## config.mk

```make
export PLATFORM = ihp-sg13g2
export DESIGN_NAME = digit_bbox_detect
export DESIGN_NICKNAME = d
export VERILOG_FILES = /design/src/rtl/digit_bbox_detect.sv
export SDC_FILE = /design/constraint.sdc
export NUM_CORES = 1
export LEC_CHECK = 0
export BUFFER_PORTS_ARGS = -buffer_cell sg13g2_buf_2
export CAP_MARGIN = 20
export CORE_UTILIZATION = 45
export DETAILED_ROUTE_END_ITERATION = 10
export PLACE_DENSITY = 0.66
export SYNTH_ARGS = -nofsm -noshare
export SYNTH_HDL_FRONTEND = slang
export SYNTH_SLANG_ARGS = --single-unit
export TNS_END_PERCENT = 30
```

## constraint.sdc

```tcl
create_clock -name clk -period 3.65 [get_ports clk]
set_clock_uncertainty 0.05 [all_clocks]
set_input_delay 0.1825 -clock clk [delete_from_list [all_inputs] [get_ports clk]]
set_output_delay 0.1825 -clock clk [all_outputs]
set_load 0.02 [all_outputs]
```

## src/rtl/digit_bbox_detect.sv

```systemverilog
// digit_bbox_detect
// Scans the grayscale pixel stream of each frame and reports the bounding box
// of the dark (foreground) pixels, plus a flag saying whether enough dark
// pixels were seen to call it a digit. Results update once per frame, two
// clocks after the last pixel, and hold until the next completed frame.
//
// Ports:
//   clk          pixel clock
//   rst          synchronous active-high reset
//   de           pixel valid; hcount/lcount/datain sampled only when high
//   hcount       horizontal coordinate of the current pixel
//   lcount       vertical coordinate of the current pixel
//   datain       grayscale pixel value (dark = value below THRESHOLD)
//   Upper_data   minimum lcount of foreground pixels in last valid frame
//   Lower_data   maximum lcount
//   Lift_data    minimum hcount
//   Right_data   maximum hcount
//   digit_found  last completed frame held >= MIN_PIXELS foreground pixels
//   frame_done   one-cycle pulse when the outputs have just been updated
//   o_dbg_state  current FSM state (IDLE=0, SCAN=1, LATCH=2)
//
// Handshake: no back-pressure. Each cycle with de high carries one pixel;
// cycles with de low are ignored. Pixels arriving in the LATCH cycle are
// dropped, which is safe because blanking always separates frames.
module digit_bbox_detect #(
  parameter int         H_ACTIVE   = 480,
  parameter int         V_ACTIVE   = 272,
  parameter logic [7:0] THRESHOLD  = 8'd128,
  parameter int         MIN_PIXELS = 16
) (
  input  logic       clk,
  input  logic       rst,
  input  logic       de,
  input  logic [8:0] hcount,
  input  logic [8:0] lcount,
  input  logic [7:0] datain,
  output logic [8:0] Upper_data,
  output logic [8:0] Lower_data,
  output logic [8:0] Lift_data,
  output logic [8:0] Right_data,
  output logic       digit_found,
  output logic       frame_done,
  output logic [1:0] o_dbg_state
);

  localparam logic [8:0]  H_LAST  = 9'(H_ACTIVE - 1);
  localparam logic [8:0]  V_LAST  = 9'(V_ACTIVE - 1);
  localparam logic [16:0] MIN_CNT = 17'(MIN_PIXELS);

  typedef enum logic [1:0] {
    S_IDLE  = 2'd0,
    S_SCAN  = 2'd1,
    S_LATCH = 2'd2
  } state_t;

  state_t      r_state, w_state_nxt;

  logic [8:0]  r_min_l, r_max_l, r_min_h, r_max_h;
  logic [16:0] r_fg_cnt;
  logic [8:0]  w_min_l_nxt, w_max_l_nxt, w_min_h_nxt, w_max_h_nxt;
  logic [16:0] w_fg_cnt_nxt;

  logic [8:0]  r_upper, r_lower, r_lift, r_right;
  logic        r_found, r_done;
  logic [8:0]  w_upper_nxt, w_lower_nxt, w_lift_nxt, w_right_nxt;
  logic        w_found_nxt, w_done_nxt;

  // Base values the current pixel is folded into: either the running
  // registers, or the initial values when this pixel starts a new frame.
  logic [8:0]  w_b_min_l, w_b_max_l, w_b_min_h, w_b_max_h;
  logic [16:0] w_b_cnt;
  logic        w_fold_en;

  logic w_sof, w_eof, w_fg;

  assign w_sof = de && (hcount == 9'd0)   && (lcount == 9'd0);
  assign w_eof = de && (hcount == H_LAST) && (lcount == V_LAST);
  assign w_fg  = de && (datain < THRESHOLD);

  always_comb begin
    w_state_nxt  = r_state;
    w_upper_nxt  = r_upper;
    w_lower_nxt  = r_lower;
    w_lift_nxt   = r_lift;
    w_right_nxt  = r_right;
    w_found_nxt  = r_found;
    w_done_nxt   = 1'b0;
    w_fold_en    = 1'b0;
    w_b_min_l    = r_min_l;
    w_b_max_l    = r_max_l;
    w_b_min_h    = r_min_h;
    w_b_max_h    = r_max_h;
    w_b_cnt      = r_fg_cnt;

    case (r_state)
      S_IDLE: begin
        if (w_sof) begin
          w_fold_en   = 1'b1;
          w_b_min_l   = 9'h1FF;
          w_b_max_l   = 9'd0;
          w_b_min_h   = 9'h1FF;
          w_b_max_h   = 9'd0;
          w_b_cnt     = 17'd0;
          w_state_nxt = S_SCAN;
        end
      end
      S_SCAN: begin
        w_fold_en = 1'b1;
        // A SOF here means the previous EOF was lost: restart silently.
        if (w_sof) begin
          w_b_min_l = 9'h1FF;
          w_b_max_l = 9'd0;
          w_b_min_h = 9'h1FF;
          w_b_max_h = 9'd0;
          w_b_cnt   = 17'd0;
        end else if (w_eof) begin
          w_state_nxt = S_LATCH;
        end
      end
      S_LATCH: begin
        w_done_nxt = 1'b1;
        if (r_fg_cnt >= MIN_CNT) begin
          w_upper_nxt = r_min_l;
          w_lower_nxt = r_max_l;
          w_lift_nxt  = r_min_h;
          w_right_nxt = r_max_h;
          w_found_nxt = 1'b1;
        end else begin
          w_found_nxt = 1'b0;
        end
        w_state_nxt = S_IDLE;
      end
      default: w_state_nxt = S_IDLE;
    endcase

    w_min_l_nxt  = r_min_l;
    w_max_l_nxt  = r_max_l;
    w_min_h_nxt  = r_min_h;
    w_max_h_nxt  = r_max_h;
    w_fg_cnt_nxt = r_fg_cnt;
    if (w_fold_en) begin
      w_min_l_nxt  = (w_fg && (lcount < w_b_min_l)) ? lcount : w_b_min_l;
      w_max_l_nxt  = (w_fg && (lcount > w_b_max_l)) ? lcount : w_b_max_l;
      w_min_h_nxt  = (w_fg && (hcount < w_b_min_h)) ? hcount : w_b_min_h;
      w_max_h_nxt  = (w_fg && (hcount > w_b_max_h)) ? hcount : w_b_max_h;
      w_fg_cnt_nxt = (w_fg && (w_b_cnt != 17'h1FFFF)) ? w_b_cnt + 17'd1 : w_b_cnt;
    end
  end

  always_ff @(posedge clk) begin
    if (rst) begin
      r_state  <= S_IDLE;
      r_min_l  <= 9'h1FF;
      r_max_l  <= 9'd0;
      r_min_h  <= 9'h1FF;
      r_max_h  <= 9'd0;
      r_fg_cnt <= 17'd0;
      r_upper  <= 9'd0;
      r_lower  <= 9'd0;
      r_lift   <= 9'd0;
      r_right  <= 9'd0;
      r_found  <= 1'b0;
      r_done   <= 1'b0;
    end else begin
      r_state  <= w_state_nxt;
      r_min_l  <= w_min_l_nxt;
      r_max_l  <= w_max_l_nxt;
      r_min_h  <= w_min_h_nxt;
      r_max_h  <= w_max_h_nxt;
      r_fg_cnt <= w_fg_cnt_nxt;
      r_upper  <= w_upper_nxt;
      r_lower  <= w_lower_nxt;
      r_lift   <= w_lift_nxt;
      r_right  <= w_right_nxt;
      r_found  <= w_found_nxt;
      r_done   <= w_done_nxt;
    end
  end

  assign Upper_data  = r_upper;
  assign Lower_data  = r_lower;
  assign Lift_data   = r_lift;
  assign Right_data  = r_right;
  assign digit_found = r_found;
  assign frame_done  = r_done;
  assign o_dbg_state = r_state;

endmodule
```

==> summary.md, run 1 <==
| Metric | Value |
|---|---|
| Routed vias | `between 4000 and 5000` |
| Hold EP | `r_max_l[7]` |
| Hold buffer count at cts | `0` |
| Fin. Hold Viols | `0` |
| Flops & latches, synth | `93` |
| Die Ht | `177 microns` |
| RSZ-0062 raised after global routing | `no` |
| MaxCap Viol Count | `0` |
| Sequential area share after synthesis | `0.501` |
| Crit share post-route | `0.643` |
| Hold Crit Class | `input pin to register` |
| Violated checks | `fanout limit` |
| Routed wire length | `17300 microns` |
| H-tree depth | `4` |
| Most common cell in the netlist | `nand2_1` |
| Final Max Tran Viols | `0` |
| First-pass GRT wire length | `27400 microns` |
| Rel. slew slack | `0.783` |
| Worst Hold Launch | `lcount[7]` |
| Initial core utilization | `0.459` |
| R2R setup slack | `1.30 ns` |
| Status | `complete, but fails checks` |
| Post-Syn Instances | `588` |
| DR pass1 iterations | `4` |
| Synth cell count leaders | `nand2_1 (104), dfrbpq_1 (93), a21oi_1 (56)` |
| PortBufs | `between 60 and 70` |
| Hold depth | `3` |
| Placer Congestion | `0.498` |
| Leak | `613 nW` |
| Placement-stage cell area | `between 9000 and 10000 sq um` |
| # DRC | `0` |
| Min Tclk post-route | `approximately 2.3 ns` |
| Routed vias/inst | `5.77` |
| Dpl ws | `around 1.2 ns` |
| Metal2 Use GR | `0.200` |
| Pins over their fanout limit | `1` |
| CP startpoint kind | `register` |
| Share of post-route cells with drive strength above 1 | `0.120` |
| Final worst slack | `1.30 ns` |
| DIE AREA | `31400 sq um` |
| GR peak layer | `Metal2` |
| Top cell type's share of synthesized area | `0.501` |
| Core ar. | `19800 sq um` |
| Iter 0 DRT Violations | `306` |
| Synth warnings | `1` |
| Initial antenna violation count | `0` |
| Main synth FF type | `dfrbpq_1` |
| Worst skew pair latency | `between 0.2 and 0.3 ns` |
| Number of diodes | `0` |
| Worst EP required | `between 3 and 4 ns` |
| Final Instance Area | `around 11000 sq um` |
| Worst-path fanout max | `8` |
| Row cnt | `37` |
| Metal4 Track Usage GR | `0.00144` |
| Top Ports | `69` |
| CTS resizes | `0` |
| Worst EP arrival | `between 2 and 2.5 ns` |
| Overflow after GRT | `0` |
| Largest cells by area after synthesis | `dfrbpq_1 (50%), nand2_1 (8.3%), a21oi_1 (5.6%), nor2_1 (4.4%), o21ai_1 (3.5%)` |
| RR Endpoint | `r_min_h[2]` |
| Setup Crit Path Kind | `register to register` |
| Reg2reg path depth | `8` |
| Final setup viols | `0` |
| Wirelength per Cell | `23.0 microns` |
| Hpwl dp | `13700 microns` |
| Power consumption | `2.38 mW` |
| Post-CTS setup buffer count | `0` |
| Vias in the first global route | `4354` |
| TAP cells | `0` |
| Clock tree root buffer cell | `buf_8` |
| CTS Sinks | `just over 90` |
| CP Capture Type | `register` |
| Grt Metal3 use | `0.114` |
| Max Freq | `426 MHz` |
| Number of library cell types mapped by synthesis | `36` |
| Reg clk slew, reported paths | `around 0.03 ns` |
| Worst-Margin Slew | `0.544 ns` |
| Setup TNS Final | `0 ns` |
| R2R Path Start | `o_dbg_state[1]` |
| Maximum VDD drop | `~6.4 mV` |
| Avg Cell Area, Syn | `around 15 sq um` |
| Max clock buf depth | `2` |
| Largest net degree at the start of global routing | `17` |
| Post-synth top area cell | `dfrbpq_1` |
| CTS buffer count | `17` |
| TritonCTS clock tree | `done` |
| DRT antenna net count | `0` |
| Min Hold Slack | `a little under 0.04 ns` |
| Layout net count | `about 800` |
| Pwr dens | `222 nW/um^2` |
| Die X | `177 microns` |
| Area growth syn-to-layout | `18.0%` |
| GRT Util Overall | `0.0764` |
| Mapped cell area | `9100 sq um` |
-- cells by family (layout without fill, tap and decap cells) --
family,after synthesis,count (layout),synth area share
XOR/XNOR,11,11,0.0175
buffers and inverters,87,158,0.0897
other,1,93,0.000798
AO/OA/AOI/OAI,130,130,0.141
multiplexers,1,1,0.00199
AND/OR/NAND/NOR,265,265,0.248
flip-flops,93,93,0.501
-- worst max-delay path, cell delays in order, from the launching register on --
cell	delay [ns]
dfrbpq_1	0.23
nor4_2	0.18
nand4_1	0.36
nor2_2	0.25
buf_1	0.22
o21ai_1	0.22
nor2_1	0.17
nor2b_1	0.37
a22oi_1	0.15
-- sequential cells by signal, indices dropped and copies added, names as in the netlist, 2 cells and up --
register / flops
Upper_data: 9
Lift_data: 9
r_max_l: 9
Lower_data: 9
r_min_h: 9
r_max_h: 9
o_dbg_state: 2
r_fg_cnt: 17
r_min_l: 9
Right_data: 9
-- cell usage in the layout, fill, tap and decap left out, drive strengths merged, types with 7 or more instances in the layout --
master and instances:
nand2 106, buf 106, and2 8, nor2b 14, nand2b 17, tiehi 93, nor3 14, inv 52
dfrbpq 93, nand3 20, a21oi 56, xnor2 7, o21ai 35, nand4 10, nor2 57, nor4 10
a22oi 27
-- stage by stage --
step / instances / util
after floorplan: 680 / -
after global placement: 731 / 0.504
after global routing: 751 / 0.542
final: 751 / 0.542
after detailed placement: 731 / 0.504
after CTS: 751 / 0.542
-- how the worst max path moves through the flow --
stage,startpoint,endpoint,slack [ns],depth (start not counted)
2_1_floorplan,o_dbg_state[1],r_max_h[6],2.10,11
3_3_place_gp,lcount[2],r_min_h[4],1.28,9
3_5_place_dp,lcount[2],r_min_h[4],1.24,9
4_1_cts,o_dbg_state[1],r_min_h[4],1.31,8
5_1_grt,o_dbg_state[1],r_min_h[1],1.10,8
6_report,o_dbg_state[1],r_min_h[2],1.30,8
-- routing by layer --
metal,part of all wire,wire [microns],vias up
Metal1,-,-,2276
Metal2,0.54,9340,1922
Metal4,0.039,671,0
Metal3,0.42,7290,133
Metal5,0,0,-
-- final cells by class --
| type | count | area, sq um |
|---|---|---|
| Tie cell | 93 | 675 |
| Timing Repair Buffer | 89 | 757 |
| Sequential cell | 93 | 4560 |
| Inverter | 49 | 267 |
| Fill cell | 1137 | 9060 |
| Clock buffer | 17 | 749 |
| Multi-Input combinational cell | 407 | 3720 |
| Clock inverter | 3 | 16.3 |
-- report_power, final --
group          internal (mW)  switching (mW)
Sequential              1.35     0.000000265
Clock                  0.658           0.309
Combinational         0.0154          0.0458
Note: power is estimated with default switching activity, not from simulation.
==> run 2: changes to the inputs <==
Clock period 3.65 ns to 2.16 ns, I/O delays scaled along.
==> summary.md, run 2 (same netlist as run 1, synthesis figures left out) <==
| Metric | Value |
|---|---|
| Status | `complete, but fails checks (unchanged)` |
| Violated checks | `fanout limit (unchanged)` |
| Routed vias | `4435 (was 4331)` |
| Sw frac | `0.147 (was 0.149)` |
| RSZ-0062 raised after global routing | `no (unchanged)` |
| CTS resizes | `0 (unchanged)` |
| Int Pwr | `3.44 mW (was 2.02 mW)` |
| Metal3 wire len | `7410 microns (was 7290 microns)` |
| Pins over their fanout limit | `1 (unchanged)` |
| Reg clk slew, reported paths | `0.03 ns (about the same)` |
| Gate power share | `0.031 (was 0.026)` |
| PortBufs | `61 (unchanged)` |
| Die Ht | `177 microns (unchanged)` |
| Initial antenna violation count | `0 (unchanged)` |
| Flop pwr share | `0.566 (was 0.568)` |
| Placer Congestion | `0.491 (was 0.498)` |
| Switching Power | `0.593 mW (was 0.355 mW)` |
| Number of diodes | `0 (unchanged)` |
| RR Endpoint | `r_max_h[4] (was r_min_h[2])` |
| Wirelength per Cell | `22.9 microns (was 23.0 microns)` |
| Worst skew pair latency | `0.30 ns (was 0.29 ns)` |
| DRT antenna net count | `0 (unchanged)` |
| Core ar. | `19800 sq um (unchanged)` |
| Setup crit start | `lcount[2] (was o_dbg_state[1])` |
| WL Metal2 | `9810 microns (was 9340 microns)` |
| Leak | `597 nW (was 613 nW)` |
| CP startpoint kind | `input pin (was register)` |
| Pwr dens | `362 nW/um^2 (was 222 nW/um^2)` |
| Share of post-route cells with drive strength above 1 | `0.123 (was 0.120)` |
| Worst EP required | `2.28 ns (was 3.76 ns)` |
| # DRC | `0 (unchanged)` |
| Worst EP arrival | `2.11 ns (was 2.45 ns)` |
| R2R Path Start | `o_dbg_state[1] (unchanged)` |
| Min Tclk post-route | `1.98 ns` |
| Cells after DPL | `741 (was 731)` |
| Initial core utilization | `0.459 (unchanged)` |
| Critical Path Sink | `r_max_h[4] (was r_min_h[2])` |
| R2R setup slack | `0.24 ns (was 1.30 ns)` |
| Max clock buf depth | `2 (unchanged)` |
| Worst Hold Launch | `datain[7] (was lcount[7])` |
| GRT Util Overall | `0.0788 (was 0.0764)` |
| Final Max Tran Viols | `0 (unchanged)` |
| Worst-Margin Slew | `0.521 ns (was 0.544 ns)` |
| Clock power share | `0.403 (was 0.406)` |
| Overflow after GRT | `0 (unchanged)` |
| Area growth syn-to-layout | `22.3% (was 18.0%)` |
| MaxCap Viol Count | `0 (unchanged)` |
| Power consumption | `4.03 mW (was 2.38 mW)` |
| Row cnt | `37 (unchanged)` |
| Max FFs per register | `17 (unchanged)` |
| Hold Crit Class | `input pin to register (unchanged)` |
| Final setup viols | `0 (unchanged)` |
| Worst-path fanout max | `8 (unchanged)` |
| Most common cell after layout, fill and taps aside | `nand2_1 (unchanged)` |
| H-tree depth | `4 (unchanged)` |
| Top Ports | `69 (unchanged)` |
| TritonCTS clock tree | `done (unchanged)` |
| DR pass1 iterations | `7 (was 4)` |
| Rel. slew slack | `0.792 (was 0.783)` |
| Fin. Hold Viols | `0 (unchanged)` |
| Crit share post-route | `0.919` |
| TAP cells | `0 (unchanged)` |
| CP Capture Type | `register (unchanged)` |
| Maximum VDD drop | `11.2 mV (was 6.41 mV)` |
| Hpwl dp | `13900 microns (was 13700 microns)` |
| Commonest non-fill, non-tap cells in the layout | `nand2_1 (104), dfrbpq_1 (93), tiehi (93) (unchanged)` |
| Routed wl Metal4 | `606 microns (was 671 microns)` |
| CTS Sinks | `93 (unchanged)` |
| Setup TNS Final | `0 ns (unchanged)` |
| CTS buffer count | `17 (unchanged)` |
| First-pass GRT wire length | `28400 microns (was 27400 microns)` |
| Iter 0 DRT Violations | `302 (was 306)` |
| Routed wire length | `17800 microns (was 17300 microns)` |
| Top routing layer in use | `Metal5 (was Metal4)` |
| Non-filler cells, final | `780 (was 751)` |
| Reg2reg path depth | `11 (was 8)` |
| Largest Register | `r_fg_cnt (unchanged)` |
| Vias in the first global route | `4560 (was 4354)` |
| Setup Crit Path Kind | `input pin to register (was register to register)` |
| Largest net degree at the start of global routing | `17 (unchanged)` |
| Clock tree root buffer cell | `buf_8 (unchanged)` |
| DIE AREA | `31400 sq um (unchanged)` |
| Die X | `177 microns (unchanged)` |
| Layout net count | `808 (was 779)` |
| Routed vias/inst | `5.69 (was 5.77)` |
| Max Freq | `between 500 and 600 MHz` |
## run 2: layout make-up
type / count / area [sq um]
Tie cell: 93 / 675
Clock inverter: 3 / 16.3
Multi-Input combinational cell: 407 / 3720
Clock buffer: 17 / 749
Sequential cell: 93 / 4560
Fill cell: 1126 / 8680
Timing Repair Buffer: 118 / 1140
Inverter: 49 / 267
## run 2: how the worst min path moves through the flow
| stage | to | slack, ns | cells after the start |
|---|---|---|---|
| 3_3_place_gp | Upper_data[8] | 0.23 | 2 |
| 5_1_grt | r_fg_cnt[0] | 0.08 | 4 |
| 3_5_place_dp | Right_data[3] | 0.24 | 2 |
| 6_report | r_fg_cnt[0] | 0.06 | 4 |
| 4_1_cts | r_fg_cnt[0] | 0.05 | 4 |
| 2_1_floorplan | r_max_l[0] | 0.15 | 2 |
## run 2: repair_timing
action                                  in CTS  in global routing
hold buffers                                17                  0
endpoints found under the setup margin       0                  8
endpoints found under the hold margin       22                  0
setup buffers                                0                  2
## run 2: per-stage QoR
stage | hold slack, ns | setup slack (ns) | utilization | area [sq um]
after global placement | 0.234 | 0.281 | 0.508 | 10100
after CTS | 0.0529 | 0.0837 | 0.561 | 11100
after detailed placement | 0.238 | 0.148 | 0.508 | 10100
final | 0.0616 | 0.176 | 0.562 | 11100
after floorplan | 0.154 | 0.607 | - | 9770
after global routing | 0.0782 | 0.0820 | 0.562 | 11100
## run 2: worst max-delay path: stages
cell           delay (ns)
dlygate4sd3_1        0.37
buf_2                0.12
nor4_2               0.17
nand4_1              0.14
buf_2                0.11
nor2_2               0.08
buf_2                0.16
nor2_1               0.07
a221oi_1             0.21
a21o_1               0.17
buf_1                0.18
nand3_1              0.14
a21oi_1              0.08
## run 2: metal layers
metal	track usage	vias to the layer above
Metal2	0.205	1990
Metal4	0.00332	2
Metal3	0.117	111
Metal5	0	-
Metal1	-	2332
## run 2: power groups by stage
stage	combinational (mW)	clock (mW)	sequential (mW)
2_1_floorplan	0.0772	0	2.30
3_3_place_gp	0.0982	0	2.30
3_5_place_dp	0.0997	0	2.30
4_1_cts	0.120	1.66	2.28
5_1_grt	0.137	1.72	2.28
6_report	0.124	1.62	2.28
==> run 3: changes to the inputs <==
Settings changed: MAX_ROUTING_LAYER set to Metal4, PLACE_DENSITY 0.66 to 0.68.
Clock period 2.16 ns to 1.6 ns, I/O delays scaled along.
==> summary.md, run 3 (same netlist as run 1, synthesis figures left out) <==
| Metric | Value |
|---|---|
| Crit share post-route | `1.00` |
| Final Max Tran Viols | `0 (unchanged)` |
| Min Hold Slack | `0.0290 ns (was 0.0616 ns)` |
| Overflow after GRT | `0 (unchanged)` |
| Worst-path fanout max | `6 (was 8)` |
| Layout net count | `842 (was 808)` |
| Area growth syn-to-layout | `25.7% (was 22.3%)` |
| Worst skew pair latency | `0.30 ns (about the same)` |
| DRT antenna net count | `0 (unchanged)` |
| Final worst slack | `-0.00690 ns (was 0.176 ns)` |
| Dpl ws | `-0.0398 ns (was 0.148 ns)` |
| # DRC | `0 (unchanged)` |
| CTS Sinks | `93 (unchanged)` |
| TritonCTS clock tree | `done (unchanged)` |
| Wirelength per Cell | `22.2 microns (was 22.9 microns)` |
| DIE AREA | `31400 sq um (unchanged)` |
| CTS buffer count | `17 (unchanged)` |
| Initial core utilization | `0.459 (unchanged)` |
| Metal4 Track Usage GR | `0.00376 (was 0.00332)` |
| Leak | `584 nW (was 597 nW)` |
| Metal2 Use GR | `0.205 (about the same)` |
| Routed wire length | `18100 microns (was 17800 microns)` |
| Maximum VDD drop | `7.45 mV (was 11.2 mV)` |
| Max clock buf depth | `2 (unchanged)` |
| Worst EP required | `1.72 ns (was 2.28 ns)` |
| Grt Metal3 use | `0.119 (was 0.117)` |
| Top Family by Delay on Critical Path | `simple AND/OR/NAND/NOR gates (was buffers and inverters)` |
| Max Freq | `around 620 MHz` |
| Final setup viols | `1 (was 0)` |
| Setup TNS Final | `-0.00690 ns (was 0 ns)` |
| Die X | `177 microns (unchanged)` |
| Hpwl dp | `14500 microns (was 13900 microns)` |
| Die Ht | `177 microns (unchanged)` |
| Iter 0 DRT Violations | `263 (was 302)` |
| Rel. slew slack | `0.896 (was 0.792)` |
| RSZ-0062 raised after global routing | `yes (was no)` |
| PortBufs | `61 (unchanged)` |
| TAP cells | `0 (unchanged)` |
| H-tree depth | `4 (unchanged)` |
| Reg clk slew, reported paths | `0.03 ns (about the same)` |
| GRT Util Overall | `0.110 (was 0.0788)` |
| Crit-path max cell delay | `0.19 ns (was 0.37 ns)` |
| CP Capture Type | `register (unchanged)` |
| Most common cell after layout, fill and taps aside | `nand2_1 (unchanged)` |
| Initial antenna violation count | `0 (unchanged)` |
| Top Ports | `69 (unchanged)` |
| Violated checks | `fanout limit, setup timing (was fanout limit)` |
| Worst EP arrival | `1.73 ns (was 2.11 ns)` |
| Vias in the first global route | `4589 (was 4560)` |
| Slowest library cell on the worst path | `dfrbpq_2 (was dlygate4sd3_1)` |
| Hold Crit Class | `input pin to register (unchanged)` |
| GR peak layer | `Metal2 (unchanged)` |
| Number of diodes | `0 (unchanged)` |
| Pins over their fanout limit | `1 (unchanged)` |
| Share of post-route cells with drive strength above 1 | `0.150 (was 0.123)` |
| Setup Crit Path Kind | `register to register (was input pin to register)` |
| MaxCap Viol Count | `0 (unchanged)` |
| Largest Register | `r_fg_cnt (unchanged)` |
| Fin util | `0.578 (was 0.562)` |
| Core ar. | `19800 sq um (unchanged)` |
| Row cnt | `37 (unchanged)` |
| Pwr dens | `476 nW/um^2 (was 362 nW/um^2)` |
| Commonest non-fill, non-tap cells in the layout | `nand2_1 (103), tiehi (93), dfrbpq_1 (92) (was nand2_1 (104), dfrbpq_1 (93), tiehi (93))` |
| First-pass GRT wire length | `28500 microns (was 28400 microns)` |
| Routed vias | `4592 (was 4435)` |
| Crit-path cells | `nor4_2 > nand4_1 > buf_1 > nor2_2 > buf_2 > nor2_1 > a221oi_1 > a21o_1 > buf_8 > nand3_1 > a21oi_1 (was dlygate4sd3_1 > buf_2 > nor4_2 > nand4_1 > buf_2 > nor2_2 > buf_2 > nor2_1 > a221oi_1 > a21o_1 > buf_1 > nand3_1 > a21oi_1)` |
| Worst-Margin Slew | `0.260 ns (was 0.521 ns)` |
| Min Tclk post-route | `1.61 ns` |
| WP buf/inv | `3 (was 5)` |
| Largest net degree at the start of global routing | `17 (unchanged)` |
| Fin. Hold Viols | `0 (unchanged)` |
| Routed vias/inst | `5.64 (was 5.69)` |
| CP startpoint kind | `register (was input pin)` |
| Clock tree root buffer cell | `buf_8 (unchanged)` |
| Max FFs per register | `17 (unchanged)` |
| Status | `complete, but fails checks (unchanged)` |
| Placer Congestion | `0.631 (was 0.491)` |
| DR pass1 iterations | `5 (was 7)` |
run 3: changes by cell type in the layout (fill, tap and decap cells not counted), sizes merged:
cell	before	now
buf	118	165
dlygate4sd3	17	2
dlygate4sd2	0	2
run 3: report_power, final:
part	total (mW)	switching [mW]	internal, mW
Clock	2.20	0.699	1.50
Sequential	3.08	0.000000617	3.08
Combinational	0.160	0.110	0.0498
run 3: timing repair:
action / CTS / global route
setup buffers: 0 / 8
cloned: 0 / 0
endpoints found under the hold margin: 6 / 0
endpoints found under the setup margin: 23 / 49
gates resized for setup: 3 / 19
hold buffers: 4 / 0
pin swaps: 4 / 37
run 3: final timing paths:
path,end,slack [ns],startpoint,cells past startpoint
worst max-delay path,r_max_h[1],-0.007,o_dbg_state[1],11
worst max register to register,r_max_h[1],-0.007,o_dbg_state[1],11
worst min register to register,Right_data[2],0.24,r_max_h[2],2
worst min-delay path,r_max_h[7],0.03,hcount[7],4
run 3: layer usage:
layer	wire length [microns]	share of wire
Metal4	946	0.052
Metal3	7440	0.41
Metal2	9710	0.54
Metal5	0	0
run 3: metrics by stage:
step           area, sq um  power [mW]  instances
6_report             11400        5.44        814
5_1_grt              11400        5.59        814
4_1_cts              11300        5.47        807
3_5_place_dp         10500        3.26        783
3_3_place_gp         10500        3.25        783
2_1_floorplan         9770        3.21        680
run 3: worst min-delay path, cell delays in order:
cell and delay, ns:
buf_2 0.07, buf_1 0.09, nand3_1 0.04, a21oi_1 0.05
run 3: layout make-up:
cell class / instances / area, sq um
Clock inverter: 3 / 16.3
Sequential cell: 93 / 4560
Inverter: 49 / 267
Fill cell: 1087 / 8370
Tie cell: 93 / 675
Multi-Input combinational cell: 407 / 3760
Clock buffer: 17 / 749
Timing Repair Buffer: 152 / 1410
